==> config.mk <==
export PLATFORM = ihp-sg13g2
export DESIGN_NAME = mem_wb_stage_p_flat
export DESIGN_NICKNAME = d
export VERILOG_FILES = /design/src/rtl/mem_wb_stage_p_if.sv /design/src/rtl/mem_wb_stage_p.sv /design/src/flat_wrapper.sv
export SDC_FILE = /design/constraint.sdc
export NUM_CORES = 1
export LEC_CHECK = 0
export BUFFER_PORTS_ARGS = -buffer_cell sg13g2_buf_2
export CAP_MARGIN = 20
export CORE_MARGIN = 18
export CORE_UTILIZATION = 30
export CTS_BUF_LIST = sg13g2_buf_16
export DETAILED_ROUTE_END_ITERATION = 8
export GPL_ROUTABILITY_DRIVEN = 0
export PLACE_DENSITY = 0.61
export SETUP_SLACK_MARGIN = 0.15
export SLEW_MARGIN = 20
export SYNTH_ARGS = -nofsm -noshare
export SYNTH_HDL_FRONTEND = slang
export SYNTH_SLANG_ARGS = --single-unit
==> constraint.sdc <==
create_clock -name clk -period 3.93 [get_ports clk]
set_clock_uncertainty 0.2 [all_clocks]
set_input_delay 0.786 -clock clk [delete_from_list [all_inputs] [get_ports clk]]
set_output_delay 0.786 -clock clk [all_outputs]
set_load 0.05 [all_outputs]
==> src/rtl/mem_wb_stage_p_if.sv <==
// MEM->WB stage bundle: incoming MEM-stage fields, stage control, forwarding sources and WB-side outputs.
// Latency: none (wires only).
// Backpressure: stall/flush are carried here; the stage itself has no ready path.
interface mem_wb_stage_p_if #(
    parameter int DW = 8,
    parameter int AW = 3,
    parameter int CW = 16
);
    // stage control
    logic          stall;
    logic          flush;
    // incoming MEM-stage entry
    logic          n_valid;
    logic          n_regwr;
    logic          n_memtoreg;
    logic [DW-1:0] n_rdata;
    logic [DW-1:0] n_aluout;
    logic [AW-1:0] n_wreg;
    // EX-stage forwarding sources
    logic [AW-1:0] src_a;
    logic [AW-1:0] src_b;
    // registered stage contents
    logic          valid;
    logic          regwr;
    logic          memtoreg;
    logic [DW-1:0] rdata;
    logic [DW-1:0] aluout;
    logic [AW-1:0] wreg;
    // register-file write port and forwarding hits
    logic          wb_we;
    logic [DW-1:0] wb_data;
    logic          fwd_a;
    logic          fwd_b;
    logic [CW-1:0] retire_cnt;

    // pipeline side driving the stage
    modport master (
        output stall, flush, n_valid, n_regwr, n_memtoreg, n_rdata, n_aluout, n_wreg,
               src_a, src_b,
        input  valid, regwr, memtoreg, rdata, aluout, wreg, wb_we, wb_data,
               fwd_a, fwd_b, retire_cnt
    );

    // the stage itself
    modport slave (
        input  stall, flush, n_valid, n_regwr, n_memtoreg, n_rdata, n_aluout, n_wreg,
               src_a, src_b,
        output valid, regwr, memtoreg, rdata, aluout, wreg, wb_we, wb_data,
               fwd_a, fwd_b, retire_cnt
    );
endinterface

==> src/rtl/mem_wb_stage_p.sv <==
// MEM->WB pipeline register with WB data mux, WB->EX forwarding compare and retire counter.
// Latency: 1 cycle from n_* to registered fields; wb_*/fwd_* are combinational on registered state.
// Backpressure: stall holds every register; flush inserts a bubble and overrides stall.
module mem_wb_stage_p #(
    parameter int DW    = 8,
    parameter int AW    = 3,
    parameter int CW    = 16,
    parameter bit R0_RO = 1'b1
) (
    input  logic            clk,
    input  logic            rst,
    mem_wb_stage_p_if.slave bus
);

    logic          valid_q;
    logic          regwr_q;
    logic          memtoreg_q;
    logic [DW-1:0] rdata_q;
    logic [DW-1:0] aluout_q;
    logic [AW-1:0] wreg_q;
    logic [CW-1:0] retire_q;
    logic          load;
    logic          r0_block;
    logic          we;

    assign load = !bus.flush && !bus.stall;

    // Control bits: flush clears them, stall holds, otherwise load.
    always_ff @(posedge clk or posedge rst) begin
        if (rst) begin
            valid_q <= 1'b0;
            regwr_q <= 1'b0;
        end else if (bus.flush) begin
            valid_q <= 1'b0;
            regwr_q <= 1'b0;
        end else if (!bus.stall) begin
            valid_q <= bus.n_valid;
            regwr_q <= bus.n_regwr;
        end
    end

    // Data/address fields: held on both stall and flush (bubble contents are don't-care).
    always_ff @(posedge clk or posedge rst) begin
        if (rst) begin
            memtoreg_q <= 1'b0;
            rdata_q    <= '0;
            aluout_q   <= '0;
            wreg_q     <= '0;
        end else if (load) begin
            memtoreg_q <= bus.n_memtoreg;
            rdata_q    <= bus.n_rdata;
            aluout_q   <= bus.n_aluout;
            wreg_q     <= bus.n_wreg;
        end
    end

    // Retire counter: counts real instructions entering WB; wraps naturally at 2**CW.
    always_ff @(posedge clk or posedge rst) begin
        if (rst) begin
            retire_q <= '0;
        end else if (load && bus.n_valid) begin
            retire_q <= retire_q + 1'b1;
        end
    end

    // Write enable and forwarding derive only from registered state (plus src_* for forwarding),
    // so a reset clears them immediately through valid_q.
    always_comb begin
        r0_block = R0_RO && (wreg_q == '0);
        we       = valid_q && regwr_q && !r0_block;
    end

    assign bus.valid      = valid_q;
    assign bus.regwr      = regwr_q;
    assign bus.memtoreg   = memtoreg_q;
    assign bus.rdata      = rdata_q;
    assign bus.aluout     = aluout_q;
    assign bus.wreg       = wreg_q;
    assign bus.wb_we      = we;
    assign bus.wb_data    = memtoreg_q ? rdata_q : aluout_q;
    assign bus.fwd_a      = we && (wreg_q == bus.src_a);
    assign bus.fwd_b      = we && (wreg_q == bus.src_b);
    assign bus.retire_cnt = retire_q;

endmodule

==> src/flat_wrapper.sv <==
// flat-port wrapper written by rule: the top's interface ports become plain ports
module mem_wb_stage_p_flat 
#(
    parameter int DW    = 8,
    parameter int AW    = 3,
    parameter int CW    = 16,
    parameter bit R0_RO = 1'b1
)
  (clk, rst, bus_stall, bus_flush, bus_n_valid, bus_n_regwr, bus_n_memtoreg, bus_n_rdata, bus_n_aluout, bus_n_wreg, bus_src_a, bus_src_b, bus_valid, bus_regwr, bus_memtoreg, bus_rdata, bus_aluout, bus_wreg, bus_wb_we, bus_wb_data, bus_fwd_a, bus_fwd_b, bus_retire_cnt);
  mem_wb_stage_p_if #(.DW(DW), .AW(AW), .CW(CW)) bus_i ();
  input  logic clk;
  input  logic rst;
  input wire logic [$bits(bus_i.stall)-1:0] bus_stall;
  input wire logic [$bits(bus_i.flush)-1:0] bus_flush;
  input wire logic [$bits(bus_i.n_valid)-1:0] bus_n_valid;
  input wire logic [$bits(bus_i.n_regwr)-1:0] bus_n_regwr;
  input wire logic [$bits(bus_i.n_memtoreg)-1:0] bus_n_memtoreg;
  input wire logic [$bits(bus_i.n_rdata)-1:0] bus_n_rdata;
  input wire logic [$bits(bus_i.n_aluout)-1:0] bus_n_aluout;
  input wire logic [$bits(bus_i.n_wreg)-1:0] bus_n_wreg;
  input wire logic [$bits(bus_i.src_a)-1:0] bus_src_a;
  input wire logic [$bits(bus_i.src_b)-1:0] bus_src_b;
  output wire logic [$bits(bus_i.valid)-1:0] bus_valid;
  output wire logic [$bits(bus_i.regwr)-1:0] bus_regwr;
  output wire logic [$bits(bus_i.memtoreg)-1:0] bus_memtoreg;
  output wire logic [$bits(bus_i.rdata)-1:0] bus_rdata;
  output wire logic [$bits(bus_i.aluout)-1:0] bus_aluout;
  output wire logic [$bits(bus_i.wreg)-1:0] bus_wreg;
  output wire logic [$bits(bus_i.wb_we)-1:0] bus_wb_we;
  output wire logic [$bits(bus_i.wb_data)-1:0] bus_wb_data;
  output wire logic [$bits(bus_i.fwd_a)-1:0] bus_fwd_a;
  output wire logic [$bits(bus_i.fwd_b)-1:0] bus_fwd_b;
  output wire logic [$bits(bus_i.retire_cnt)-1:0] bus_retire_cnt;
  assign bus_i.stall = bus_stall;
  assign bus_i.flush = bus_flush;
  assign bus_i.n_valid = bus_n_valid;
  assign bus_i.n_regwr = bus_n_regwr;
  assign bus_i.n_memtoreg = bus_n_memtoreg;
  assign bus_i.n_rdata = bus_n_rdata;
  assign bus_i.n_aluout = bus_n_aluout;
  assign bus_i.n_wreg = bus_n_wreg;
  assign bus_i.src_a = bus_src_a;
  assign bus_i.src_b = bus_src_b;
  assign bus_valid = bus_i.valid;
  assign bus_regwr = bus_i.regwr;
  assign bus_memtoreg = bus_i.memtoreg;
  assign bus_rdata = bus_i.rdata;
  assign bus_aluout = bus_i.aluout;
  assign bus_wreg = bus_i.wreg;
  assign bus_wb_we = bus_i.wb_we;
  assign bus_wb_data = bus_i.wb_data;
  assign bus_fwd_a = bus_i.fwd_a;
  assign bus_fwd_b = bus_i.fwd_b;
  assign bus_retire_cnt = bus_i.retire_cnt;
  mem_wb_stage_p #(.DW(DW), .AW(AW), .CW(CW), .R0_RO(R0_RO)) u_core (.clk(clk), .rst(rst), .bus(bus_i));
endmodule
==> impl_metrics.ini <==
[status]
status = finished clean

[worst_setup_path]
startpoint = bus_src_b[1]
end_kind = output pin
worstPathRequired_ns = 2.94
critPathMostFrequentCell = buf_2
crit_type = input pin to output pin
r2r_setup_slack_ns = 2.38
path_max_fanout = 1
r2r-start = u_core.bus.retire_cnt[0]
r2r-end = u_core.bus.retire_cnt[15]
arrival_ns = 1.31
crit_chain = buf_2 -> xor2_1 -> nor4_1 -> buf_2
reg2regPathDepth = 4
cp-start-kind = input pin
cpPeakStageDelay_ns = 0.19
crit_path_top_delay_cell = buf_2

[routing]
dr_wl_metal3_um = 3360
routedWlPerCell_um = 28.2
drc = 0
dr_wl_metal4_um = 24
routed.top_layer = Metal4
drt_pass1_iterations = 4
vias = 1258
drt-metal2-wl_um = 2990
viasPerCell = 5.57
ant_nets = 0
drt_iter0_drc = 51
wl_um = 6370

[sta]
worst_pin_slew_ns = 0.509
period_minus_slack_ns = 2.30
rsz0062_at_grt = false
fin_ws_ns = 1.63
post-route-period-util_pct = 58.5
slew_violations = 0
slew_headroom_pct = 79.7
finalHoldViolations = 0
fmax_mhz = 435
drv_fanout = 0
setup_viol = 0
fin_tns_setup_ns = 0

[finish]
layout-drive-gt1-share_pct = 40.3
final_cell_mix = buf_2 (80), dfrbpq_1 (38), mux2_1 (28)
nets = 258
syn_to_final_growth_pct = 38.2
layout_commonest_cell = buf_2
fin_cells = 226
nFillCells = 581
antenna_cells = 0

[worst_hold_path]
hp-class = flop to flop
whs_path_depth = 1
min_from = u_core.bus.retire_cnt[15]
min_to = u_core.bus.retire_cnt[15]

[clock_tree]
clk_latency_ns = 0.16
cts_tree = built
clock_sinks = 38
postCtsSetupBuffers = 0
hold_buffers = 0
root_buffer = buf_16
max-clock-path-buffers = 2
h-tree-depth = 3
cts_resized = 0
cts_buffers = 9
clk_pin_slew_worst_paths_ns = 0.02

[logic_synthesis]
yosys_warnings = 1
synth_cell_type_count = 20
syn_area_um2 = 3070
synthCells = 130
synth_ff_type = dfrbpq_1
syn_avg_cell_area_um2 = 23.6
synth_seq_cells = 38
syn_nets = 162
ys_seq_area_share_pct = 60.6

[die]
core_area_um2 = 9910
rows = 26
die_area_um2 = 18800
die_w_um = 137
start_util_pct = 31.0
die_h_um = 137
num_tap_cells = 0
io_pins = 81

[global_routing]
grt_pass1_vias = 1419
antenna_found_initial = 0
grt_max_degree = 9
grt_pass1_wl_um = 10000
track_usage_pct = 4.86
grt_overflow = 0

[placed_design]
dp.cells = 215
portBuffers = 80
hpwl_um = 5110
place_ws_ns = 1.63

[power_and_ir_drop]
peakVddDrop_mv = 2.92
p_leak_nw = 388
finalPower_mw = 1.33
power_per_cell_area_nw_per_um2 = 312

[flow_run]
drv_cap = 0
==> cell type report <==
type	count	area [um2]	area share, %
sequential	38	1860	43.8
multi-input combinational	82	1140	26.9
clock buffer	9	408	9.61
clock inverter	2	10.9	0.256
inverter	6	32.7	0.769
timing repair buffer	89	791	18.6
==> report_power, final <==
part	switching [mW]	total, mW	internal [mW]
clock	0.128	0.461	0.334
sequential	0.0321	0.616	0.584
combinational	0.162	0.250	0.0872
total	0.322	1.33	1.00
==> synth_stat cells, drive strengths merged (3+ instances only) <==
| cell type | instances | area [um2] |
|---|---|---|
| buf | 4 | 36.3 |
| dfrbpq | 38 | 1860 |
| inv | 6 | 32.7 |
| mux2 | 28 | 508 |
| nand2 | 7 | 50.8 |
| nand3 | 3 | 27.2 |
| nand4 | 4 | 43.5 |
| nor2 | 4 | 32.7 |
| nor3 | 3 | 27.2 |
| nor4 | 3 | 43.5 |
| xnor2 | 11 | 160 |
| xor2 | 11 | 160 |
==> how the worst max path moves through the flow <==
stage	end	depth (start not counted)
floorplan	bus_fwd_a	2
global route	bus_fwd_b	4
detailed placement	bus_fwd_b	4
CTS	bus_fwd_b	4
global placement	bus_fwd_a	4
finish	bus_fwd_b	4
==> worst max-delay path: cells and delay by family <==
family                 cells  cell delay (ns)
buffers and inverters      2             0.25
AND/OR/NAND/NOR            1             0.18
XOR/XNOR                   1             0.09
==> metal layers <==
metal	vias to the layer above	track usage [%]
Metal4	0	0
Metal1	670	-
Metal2	585	10.9
Metal3	3	8.78
Metal5	-	0
==> sequential cells by signal, indices dropped and copies added, names as in the netlist <==
signal	cells
u_core.bus.wreg	3
u_core.bus.aluout	8
u_core.bus.memtoreg	1
u_core.bus.regwr	1
u_core.bus.rdata	8
u_core.bus.retire_cnt	16
u_core.bus.valid	1
==> kinds of logic (layout without fill, tap and decap cells) <==
| group | after synthesis | count (layout) | share of synthesized area (%) |
|---|---|---|---|
| AO/OA/AOI/OAI | 2 | 2 | 0.590 |
| XOR/XNOR | 22 | 22 | 10.4 |
| buffers and inverters | 10 | 106 | 2.24 |
| flip-flops | 38 | 38 | 60.6 |
| multiplexers | 28 | 28 | 16.5 |
| AND/OR/NAND/NOR | 30 | 30 | 9.68 |
==> stage by stage <==
stage | cell area [um2] | utilization (%) | hold slack, ns
floorplan | 3070 | - | 0.206
global placement | 3830 | 38.6 | 0.0674
detailed placement | 3830 | 38.6 | 0.0762
CTS | 4250 | 42.9 | 0.0834
global route | 4250 | 42.9 | 0.102
finish | 4250 | 42.9 | 0.0801
Note: power is estimated with default switching activity, not from simulation.
